===== config.mk =====
export PLATFORM = ihp-sg13g2
export DESIGN_NAME = serial_addsub_c1
export DESIGN_NICKNAME = d
export VERILOG_FILES = /design/src/rtl/serial_addsub_c1.sv
export SDC_FILE = /design/constraint.sdc
export NUM_CORES = 1
export LEC_CHECK = 0
export BUFFER_PORTS_ARGS = -buffer_cell sg13g2_buf_2
export CAP_MARGIN = 20
export CORE_AREA = 20 20 83 86
export CTS_BUF_LIST = sg13g2_buf_4 sg13g2_buf_8 sg13g2_buf_16
export DETAILED_ROUTE_END_ITERATION = 10
export DIE_AREA = 0 0 103 106
export HOLD_SLACK_MARGIN = 0.12
export PLACE_DENSITY = 0.69
export SYNTH_ARGS = -nofsm -noshare
export SYNTH_HDL_FRONTEND = slang
export SYNTH_SLANG_ARGS = --single-unit

===== constraint.sdc =====
create_clock -name clk -period 2.2 [get_ports clk]
set_input_delay 0.11 -clock clk [delete_from_list [all_inputs] [get_ports clk]]
set_output_delay 0.11 -clock clk [all_outputs]
set_load 0.02 [all_outputs]

===== src/rtl/serial_addsub_c1.sv =====
// serial_addsub_c1: bit-serial ones'-complement add/subtract, LSB first, end-around carry in a final cycle.
// Optional SERIAL_ADDSUB_C1_NEGZERO_NORM_EN rewrites a negative-zero result as canonical zero.
module serial_addsub_c1 #(
  parameter int WIDTH = 4
) (
  input  logic             clk,
  input  logic             reset_n,
  input  logic             start,
  input  logic [WIDTH-1:0] a,
  input  logic [WIDTH-1:0] b,
  input  logic             cpl,
  output logic [WIDTH-1:0] result,
  output logic             cout,
  output logic             busy,
  output logic             done
);
  localparam int CW = $clog2(WIDTH);
  typedef enum logic [1:0] {IDLE, SHIFT, EAC, DONE} state_t;
  state_t state, state_nx;
  logic [WIDTH-1:0] a_sh, b_sh, eac_sum, eac_val;
  logic [CW-1:0] cnt;
  logic cpl_r, carry, bb, s, last, busy_nx, done_nx;
  assign last = cnt == CW'(WIDTH - 1);
  assign bb = b_sh[0] ^ cpl_r;
  assign s = a_sh[0] ^ bb ^ carry;
  assign eac_sum = result + WIDTH'(carry);
`ifdef SERIAL_ADDSUB_C1_NEGZERO_NORM_EN
  assign eac_val = &eac_sum ? '0 : eac_sum;
`else
  assign eac_val = eac_sum;
`endif
  always_ff @(posedge clk or negedge reset_n)
    if (!reset_n) state <= IDLE;
    else state <= state_nx;
  always_comb begin
    state_nx = state == IDLE  ? (start ? SHIFT : IDLE) :
               state == SHIFT ? (last ? EAC : SHIFT) :
               state == EAC   ? DONE : IDLE;
  end
  always_comb begin
    busy_nx = state_nx != IDLE;
    done_nx = state_nx == DONE;
  end
  always_ff @(posedge clk or negedge reset_n)
    if (!reset_n) begin
      a_sh   <= '0;
      b_sh   <= '0;
      cpl_r  <= 1'b0;
      carry  <= 1'b0;
      cnt    <= '0;
      result <= '0;
      cout   <= 1'b0;
      busy   <= 1'b0;
      done   <= 1'b0;
    end else begin
      busy <= busy_nx;
      done <= done_nx;
      if (state == IDLE && start) begin
        a_sh  <= a;
        b_sh  <= b;
        cpl_r <= cpl;
        carry <= 1'b0;
        cnt   <= '0;
      end else if (state == SHIFT) begin
        carry  <= (a_sh[0] & bb) | (a_sh[0] & carry) | (bb & carry);
        result <= {s, result[WIDTH-1:1]};
        a_sh   <= a_sh >> 1;
        b_sh   <= b_sh >> 1;
        cnt    <= cnt + CW'(1);
      end else if (state == EAC) begin
        cout   <= carry;
        result <= eac_val;
      end
    end
endmodule


* After elaboration in Yosys (flattened, before gate mapping) *
Index checks and enable logic that the tools add are counted.
Widths: inputs -> output; s select.

cells by class
  reductions and logical operators = 7
  shift-type cells = 0
  muxes and demuxes = 15
  bitwise operators = 10
  order comparisons = 0
  add/sub/neg operators = 2
  divide/modulo/power cells = 0
  multiply operators = 0
  equal/unequal tests = 4

operators by type and width
  kind                 number
  $mux 4               6
  $mux 2               6
  $eq 2x2->1 const B   3
  $reduce_bool 2->1    3
  $add 4x1->4          1
  $and 1x1->1          3
  $mux 1               3
  $reduce_and 3->1     1
  $xor 1x1->1          3
  $add 2x1->2 const B  1
  $eq 2x1->1 const B   1
  $logic_not 2->1      1
  $not 1->1            2
  $or 1x1->1           2
  $reduce_and 2->1     1
  $logic_and 1x1->1    1

storage, ports and cells
  RAM bits = 0
  latch bits = 0
  memories = 0
  ROM bits = 0
  input port bits = 12
  register bits after elaboration = 21
  logic and storage cells = 48

* Depth between registers and ports, before layout *
Gate-level depths: netlist (run 1).

  depth after elaboration = 6
  mapped depth = 5
  gate-level depth less buffers = 4

* Worst setup path after synthesis (run 1) *
OpenSTA, ideal clock, no wires.

  path type = register -> register
  start = register result[1]
  end = register result[3]
  data required time = 2.082 ns
  path slack = 1.358 ns
  cell stages (with the launch flop) = 5
  data arrival time = 0.724 ns
  path through = dfrbpq_1 nand4_1 nor2_1 xor2_1 mux2_1

between the ends
  longest elaborated chain between the ends = 3

RTL lines
  what                      line  RTL
  start: declaration        12    output logic [WIDTH-1:0] result,
  start signal: assignment  66    result <= {s, result[WIDTH-1:1]};
  start signal: assignment  72    result <= eac_val;
  $add 4x1->4               26    assign eac_sum = result + WIDTH'(carry);
  $mux 4                    70    end else if (state == EAC) begin
  $mux 4                    64    end else if (state == SHIFT) begin

Every way passes these cells. The select of a mux whose other input is x is not followed.
A chain may end at the register's enable or synchronous reset.

* Final worst setup path (run 1) *
  start = register state[1]
  end = register cpl_r

between the ends
  longest elaborated chain between the ends = 2

RTL lines
  what                      line  RTL
  start: declaration        19    state_t state, state_nx;
  start signal: assignment  34    else state <= state_nx;
  $logic_not 2->1           58    if (state == IDLE && start) begin
  $logic_and 1x1->1         58
  end signal: assignment    61    cpl_r <= cpl;
  end: declaration          22    logic cpl_r, carry, bb, s, last, busy_nx, done_nx;

Every way passes these cells.

==> impl_metrics.json, run 1 <==
{
  "status": "finished, final reports clean",
  "antenna_found_initial": 0,
  "antennaDiodeCount": 0,
  "place.gp.congestion": 0.503,
  "worst_pin_slew_ps": 238,
  "dpl_cell_area_um2": 2030,
  "die-area_um2": 10900,
  "root_buffer": "buf_4",
  "ant_nets": 0,
  "vdd_ir_drop_max_mv": 4.54,
  "drv_fanout": 0,
  "ys_ff_latch": 21,
  "synth_warnings": 1,
  "p_leak_nw": 114,
  "overflow": 0,
  "grt_first_pass_wirelength_um": 5010,
  "rsz0062_at_grt": "no",
  "fp-row-count": 16,
  "fmax_ghz": 1.06,
  "final_area_um2": 2140,
  "cts.path.max_buffers": 2,
  "final_nets": 144,
  "cp-start-kind": "flop",
  "fin_crit_sh_pct": 42.7,
  "critPathKind": "reg2reg",
  "final_common_cell": "dfrbpq_1",
  "core_um2": 3770,
  "grt_max_degree": 9,
  "fin_crit_ps": 940,
  "drc": 0,
  "cp_data_required_time_ps": 2270,
  "syn_to_final_growth_pct": 15.3,
  "die_w_um": 103,
  "arrival_ps": 1010,
  "firstDrtPassIters": 4,
  "finalSetupViolations": 0,
  "n_tap_cell": 0,
  "final_cell_mix": "dfrbpq_1 (21), buf_2 (18), o21ai_1 (16)",
  "htreeDepth": 2,
  "hold_path_class": "in2reg",
  "grt_usage_pct": 4.28,
  "synthesis.area_um2": 1850,
  "drt-wirelength-per-cell_um": 24.0,
  "ios": 19,
  "p_per_area_nw_per_um2": 687,
  "io_buffer_count": 18,
  "hold_violations": 0,
  "cts_buffers": 5,
  "relSlewSlack_pct": 90.5,
  "yosysUniqueCellTypes": 19,
  "syn_nets": 113,
  "avgViaCountPerCell": 6.16,
  "slew_viol_final": 0,
  "vias": 819,
  "syn_avg_cell_area_um2": 18.3,
  "crit_fanout": 6,
  "initial_core_util_pct": 49.1,
  "netlist_instances": 101,
  "dp_hpwl_um": 2420,
  "die_h_um": 106,
  "drtIter0Drc": 31,
  "clk_latency_ps": 190,
  "fin_tns_setup_ps": 0,
  "cp-end-kind": "flop",
  "cap_violations": 0,
  "wirelength_um": 3190,
  "ys_seq_area_share_pct": 55.6,
  "grt_pass1_vias": 832,
  "drive_gt1_share_pct": 18.8,
  "clk_pin_slew_ps": 50,
  "power.total_w": 0.00147,
  "cts_sinks": 21,
  "cts_tree": "built",
  "skew_ps": 3.97
}
[power by group]
| part | switching (W) | total [W] | internal, W |
|---|---|---|---|
| Combinational | 0.000250 | 0.000460 | 0.000210 |
| Clock | 0.0000880 | 0.000176 | 0.0000878 |
| Sequential | 0.0000884 | 0.000830 | 0.000742 |
| Total | 0.000427 | 0.00147 | 0.00104 |
[per-stage QoR]
stage	setup slack [ps]	cells	hold slack [ps]	util (%)
floorplan	1360	101	207	-
global placement	1320	124	297	53.8
detailed placement	1290	124	299	53.8
CTS	1270	133	128	56.6
global route	1180	133	130	56.6
finish	1260	133	130	56.6
[per-layer routing]
| layer | GRT usage [%] | routed length [µm] | share of wire (%) | vias to the layer above |
|---|---|---|---|---|
| Metal1 | - | - | - | 442 |
| Metal2 | 11.0 | 1730 | 54 | 366 |
| Metal3 | 6.71 | 1400 | 44 | 9 |
| Metal4 | 0 | 46 | 1.4 | 2 |
| Metal5 | 0 | 6 | 0.19 | - |
[worst paths after layout]
kind,from,endpoint,slack (ps),cells after the start
setup / recovery,state[1],cpl_r,1260,5
hold / removal,a[0],a_sh[0],130,3
setup reg to reg,state[1],cpl_r,1260,5
hold reg to reg,b_sh[3],b_sh[3],320,2
max in group asynchronous,reset_n,result[2],1740,2
min in group asynchronous,reset_n,a_sh[3],160,1
[sequential cells by signal, indices dropped and copies added, names as in the netlist, 2 cells and up]
name    flops
a_sh        4
b_sh        4
cnt         2
state       2
result      4
[critical path, stage by stage, from the launching register on]
cell	delay (ps)
dfrbpq_1	210
buf_1	130
nor2_2	110
buf_1	160
nand2_1	90
mux2_1	140
[cell families (layout without fill, tap and decap cells)]
group / after synthesis / in the layout / share of synthesized area (%)
AND/OR/NAND/NOR: 21 / 21 / 9.11
multiplexers: 6 / 6 / 5.88
flip-flops: 21 / 21 / 55.6
buffers and inverters: 10 / 42 / 4.80
XOR/XNOR: 6 / 6 / 4.70
AO/OA/AOI/OAI: 37 / 37 / 20.0
[cells in the mapped netlist]
master	n	share of area (%)
a22oi_1	15	8.8
xnor2_1	3	2.4
nor2_2	1	0.59
and2_1	1	0.49
nand2_1	11	4.3
buf_2	3	1.5
a21o_1	2	1.4
nor3_1	1	0.49
inv_4	1	0.59
xor2_1	3	2.4
o21ai_1	16	7.8
nand3_1	3	1.5
dfrbpq_1	21	56
inv_1	5	1.5
a21oi_1	4	2.0
nand4_1	1	0.59
mux2_1	6	5.9
nor2_1	3	1.2
buf_8	1	1.3
[what timing repair did]
| item | in CTS | in global routing |
|---|---|---|
| endpoints found under the hold margin | 1 | 0 |
| setup buffers | 0 | 0 |
| resized for setup | 0 | 0 |
| hold buffers | 1 | 0 |
[layout make-up]
class                      count  area (µm²)
clock inverter                 3        16.3
timing repair buffer          28         245
sequential                    21        1030
multi-input combinational     70         735
clock buffer                   5        72.6
fill                         202        1640
inverter                       6        38.1
Power figures use the tool's default switching activity.
==> run 2, diff against run 1 <==
==> constraint.sdc (replaced) <==
create_clock -name clk -period 1 [get_ports clk]
set_input_delay 0.05 -clock clk [delete_from_list [all_inputs] [get_ports clk]]
set_output_delay 0.05 -clock clk [all_outputs]
set_load 0.02 [all_outputs]
==> impl_metrics.json, run 2 (synthesis results as in run 1) <==
{
  "rsz0062_at_grt": "no",
  "overflow": 0,
  "vdd_ir_drop_max_mv": 14.4,
  "cp_data_required_time_ps": 1060,
  "finalSetupViolations": 0,
  "status": "finished, final reports clean",
  "cpMaxStageDelayCell": "dlygate4sd3_1",
  "cts_tree": "built",
  "grt_max_degree": 9,
  "min_path_cells": 2,
  "firstDrtPassIters": 4,
  "final_cell_mix": "dfrbpq_1 (21), buf_2 (18), o21ai_1 (16)",
  "antenna_found_initial": 0,
  "dp_slack_ps": 126,
  "drc": 0,
  "core_um2": 3770,
  "r2r_setup_slack_ps": 120,
  "p_comb_share_pct": 32.6,
  "p_sw_share_pct": 28.8,
  "fin_crit_sh_pct": 89.8,
  "p_int_w": 0.00232,
  "arrival_ps": 960,
  "p_per_area_nw_per_um2": 1410,
  "cts.path.max_buffers": 2,
  "setup_slack_ps": 102,
  "crit_fanout": 7,
  "hold_path_class": "reg2reg",
  "clk_pin_slew_ps": 40,
  "r2r_cells": 4,
  "place.gp.congestion": 0.503,
  "cts_buffers": 5,
  "timing.rr.end": "result[1]",
  "cp-end-kind": "flop",
  "n_tap_cell": 0,
  "relSlewSlack_pct": 89.7,
  "reg.largest.list": "a_sh x4, b_sh x4, result x4",
  "fin_tns_setup_ps": 0,
  "fmax_ghz": 1.11,
  "p_leak_nw": 106,
  "hold_violations": 0,
  "initial_core_util_pct": 49.1,
  "dp_hpwl_um": 2460,
  "clock_power_share_pct": 11.5,
  "cp_slowest_stage_delay_ps": 340,
  "vias": 893,
  "post-cts-setup-buffer-count": 0,
  "whs_endpoint": "b_sh[3]",
  "die-area_um2": 10900,
  "seq_power_share_pct": 55.8,
  "cts_sinks": 21,
  "p_sw_w": 0.000940,
  "grt_pass1_vias": 886,
  "grt_first_pass_wirelength_um": 5390,
  "fp-row-count": 16,
  "cp-start-kind": "input port",
  "skew_ps": 4.93,
  "drt-wirelength-per-cell_um": 22.8,
  "power.total_w": 0.00326,
  "critPathKind": "in2reg",
  "worstHoldStart": "b_sh[3]",
  "cap_violations": 0,
  "die_w_um": 103,
  "cp_cell_sequence": "dlygate4sd3_1 > buf_2 > inv_4 > nor2_2 > buf_1 > a22oi_1 > o21ai_1",
  "worst_pin_slew_ps": 258,
  "drv_fanout": 0,
  "final_nets": 157,
  "fin_crit_ps": 898,
  "drtIter0Drc": 57,
  "clk_latency_ps": 190,
  "drive_gt1_share_pct": 17.1,
  "hold_ws_ps": 309,
  "io_buffer_count": 18,
  "avgViaCountPerCell": 6.12,
  "syn_to_final_growth_pct": 25.3,
  "ant_nets": 0,
  "reg2reg_from": "state[1]",
  "root_buffer": "buf_4",
  "grt_usage_pct": 4.59,
  "final_common_cell": "dfrbpq_1",
  "htreeDepth": 2,
  "die_h_um": 106,
  "ios": 19,
  "slew_viol_final": 0,
  "antennaDiodeCount": 0,
  "wirelength_um": 3330
}
run 2: area by class of cell:
type	instances	area [µm²]
Clock buffer	5	72.6
Multi-Input combinational cell	70	735
Sequential cell	21	1030
Clock inverter	3	16.3
Fill cell	192	1450
Timing Repair Buffer	41	430
Inverter	6	38.1
run 2: per-stage QoR:
stage | instances | cell area, µm² | utilization, %
after floorplan | 101 | 1850 | -
after global placement | 127 | 2050 | 54.4
after detailed placement | 127 | 2050 | 54.4
after CTS | 146 | 2320 | 61.5
after global routing | 146 | 2320 | 61.5
final | 146 | 2320 | 61.5
run 2: worst max-delay path by stage:
stage,start,endpoint,slack [ps],depth (start not counted)
CTS,start,a_sh[3],110,7
finish,start,a_sh[3],100,7
detailed placement,state[1],result[1],130,4
floorplan,result[1],result[3],160,4
global route,start,a_sh[3],30,7
global placement,b_sh[0],result[3],180,4
run 2: layer usage:
metal	up-vias	track usage, %	routed length [µm]
Metal1	471	-	-
Metal5	-	0	0
Metal2	404	12.0	1780
Metal4	0	0	109
Metal3	18	7.04	1440
run 2: what timing repair did:
action,CTS,global route
hold buffers,11,0
resized for setup,0,0
endpoints found under the hold margin,16,0
run 2: power groups by stage:
stage | registers [W] | clock network [W] | logic [W]
2_1_floorplan | 0.00185 | 0 | 0.000735
3_3_place_gp | 0.00182 | 0 | 0.00101
3_5_place_dp | 0.00184 | 0 | 0.00105
4_1_cts | 0.00182 | 0.000385 | 0.00107
5_1_grt | 0.00185 | 0.000421 | 0.00118
6_report | 0.00182 | 0.000377 | 0.00106
run 2: worst max-delay path, delay by kind of cell:
| family | cells | cell delay, ps |
|---|---|---|
| simple gates | 1 | 140 |
| buf+inv | 4 | 610 |
| compound gates | 2 | 170 |
==> run 3, diff against run 2 <==
--- a/config.mk
+++ b/config.mk
@@ -7,12 +7,14 @@
 export LEC_CHECK = 0
 export BUFFER_PORTS_ARGS = -buffer_cell sg13g2_buf_2
 export CAP_MARGIN = 20
-export CORE_AREA = 20 20 83 86
+export CELL_PAD_IN_SITES_DETAIL_PLACEMENT = 0
+export CELL_PAD_IN_SITES_GLOBAL_PLACEMENT = 1
+export CORE_MARGIN = 20
+export CORE_UTILIZATION = 44
 export CTS_BUF_LIST = sg13g2_buf_4 sg13g2_buf_8 sg13g2_buf_16
 export DETAILED_ROUTE_END_ITERATION = 10
-export DIE_AREA = 0 0 103 106
 export HOLD_SLACK_MARGIN = 0.12
-export PLACE_DENSITY = 0.69
+export PLACE_DENSITY = 0.77
 export SYNTH_ARGS = -nofsm -noshare
 export SYNTH_HDL_FRONTEND = slang
 export SYNTH_SLANG_ARGS = --single-unit
==> impl_metrics.json, run 3 (synthesis results as in run 1) <==
{
  "status": "finished, final reports clean",
  "final_cell_mix": "dfrbpq_1 (21), buf_2 (20), o21ai_1 (16)",
  "cp-end-kind": "flop",
  "crit_fanout": 8,
  "die-area_um2": 11000,
  "grt_first_pass_wirelength_um": 5390,
  "drtIter0Drc": 58,
  "p_int_w": 0.00234,
  "hold_violations": 0,
  "grt_pass1_vias": 882,
  "p_per_area_nw_per_um2": 1410,
  "avgViaCountPerCell": 5.91,
  "drc": 0,
  "cap_violations": 0,
  "relSlewSlack_pct": 92.8,
  "hold_ws_ps": 312,
  "finalSetupViolations": 0,
  "p_leak_nw": 113,
  "p_comb_share_pct": 32.7,
  "dp_slack_ps": 136,
  "core_um2": 3890,
  "dpl_cell_area_um2": 2080,
  "drv_fanout": 0,
  "overflow": 0,
  "drive_gt1_share_pct": 18.1,
  "seq_power_share_pct": 55.3,
  "cp-start-kind": "flop",
  "final_common_cell": "dfrbpq_1",
  "grt_usage_pct": 4.64,
  "initial_core_util_pct": 47.6,
  "drt-wirelength-per-cell_um": 22.8,
  "fin_tns_setup_ps": 0,
  "fin_crit_ps": 889,
  "io_buffer_count": 18,
  "dp_hpwl_um": 2400,
  "fin_crit_sh_pct": 88.9,
  "htreeDepth": 2,
  "root_buffer": "buf_4",
  "grt_max_degree": 9,
  "setup_slack_ps": 111,
  "place.gp.congestion": 0.505,
  "cts_sinks": 21,
  "firstDrtPassIters": 4,
  "reg.largest.list": "a_sh x4, b_sh x4, result x4",
  "ant_nets": 0,
  "postCtsResizedCells": 0,
  "worst_pin_slew_ps": 180,
  "critPathKind": "reg2reg",
  "slew_viol_final": 0,
  "clock_power_share_pct": 11.9,
  "skew_ps": 2.01,
  "p_sw_w": 0.000961,
  "final_area_um2": 2350,
  "vias": 880,
  "die_h_um": 105,
  "die_w_um": 105,
  "cts_tree": "built",
  "clk_pin_slew_ps": 40,
  "final_nets": 160,
  "fillers": 194,
  "clk_latency_ps": 190,
  "cts_buffers": 5,
  "cp_data_required_time_ps": 1070,
  "hold_path_class": "reg2reg",
  "fp-row-count": 16,
  "wirelength_um": 3400,
  "antennaDiodeCount": 0,
  "fmax_ghz": 1.12,
  "p_sw_share_pct": 29.1,
  "syn_to_final_growth_pct": 26.6,
  "antenna_found_initial": 0,
  "ios": 19,
  "vdd_ir_drop_max_mv": 8.49,
  "cts.path.max_buffers": 2,
  "arrival_ps": 960,
  "n_tap_cell": 0,
  "rsz0062_at_grt": "no"
}
-- run 3: cell type report --
class	instances	area (µm²)	share of cell area, %
clock buffer	5	72.6	3.09
multi-input combinational	70	735	31.3
clock inverter	3	16.3	0.696
timing repair buffer	44	455	19.4
sequential	21	1030	43.9
inverter	6	38.1	1.62
-- run 3: worst max-delay path, cell delays in order, from the launching register on --
cell      delay (ps)
dfrbpq_1         270
buf_1            150
nand3_1          120
xor2_1           120
o21ai_1           90
-- run 3: worst paths after layout --
kind	slack, ps	start	endpoint	cells after the start
worst max-delay path	110	state[1]	result[1]	4
worst max register to register	110	state[1]	result[1]	4
min in group asynchronous	460	reset_n	busy	2
worst min register to register	310	a_sh[3]	a_sh[3]	2
worst min-delay path	310	a_sh[3]	a_sh[3]	2
max in group asynchronous	320	reset_n	result[3]	3
-- run 3: timing repair --
| action | in CTS | in global routing |
|---|---|---|
| setup endpoints to repair | 0 | 0 |
| hold buffers | 11 | 0 |
| endpoints found under the hold margin | 17 | 0 |
| setup buffers | 0 | 0 |
-- run 3: power by group through the flow --
stage          Combinational (W)  Clock (W)  Sequential, W
6_report                 0.00108   0.000394        0.00183
5_1_grt                  0.00121   0.000433        0.00186
4_1_cts                  0.00109   0.000404        0.00183
3_5_place_dp             0.00106          0        0.00184
3_3_place_gp             0.00104          0        0.00183
2_1_floorplan           0.000735          0        0.00185
-- run 3: stage by stage --
step | utilization (%) | power [W] | std cells
after floorplan | - | 0.00259 | 101
after global placement | 53.4 | 0.00287 | 130
after detailed placement | 53.4 | 0.00290 | 130
after CTS | 60.3 | 0.00332 | 149
after global routing | 60.3 | 0.00350 | 149
final | 60.3 | 0.00330 | 149
-- run 3: metal layers --
metal | GRT usage [%] | wire (µm) | share of wire (%)
Metal4 | 0.0452 | 49 | 1.4
Metal5 | 0 | 0 | 0
Metal2 | 12.9 | 1930 | 57
Metal3 | 6.54 | 1410 | 42
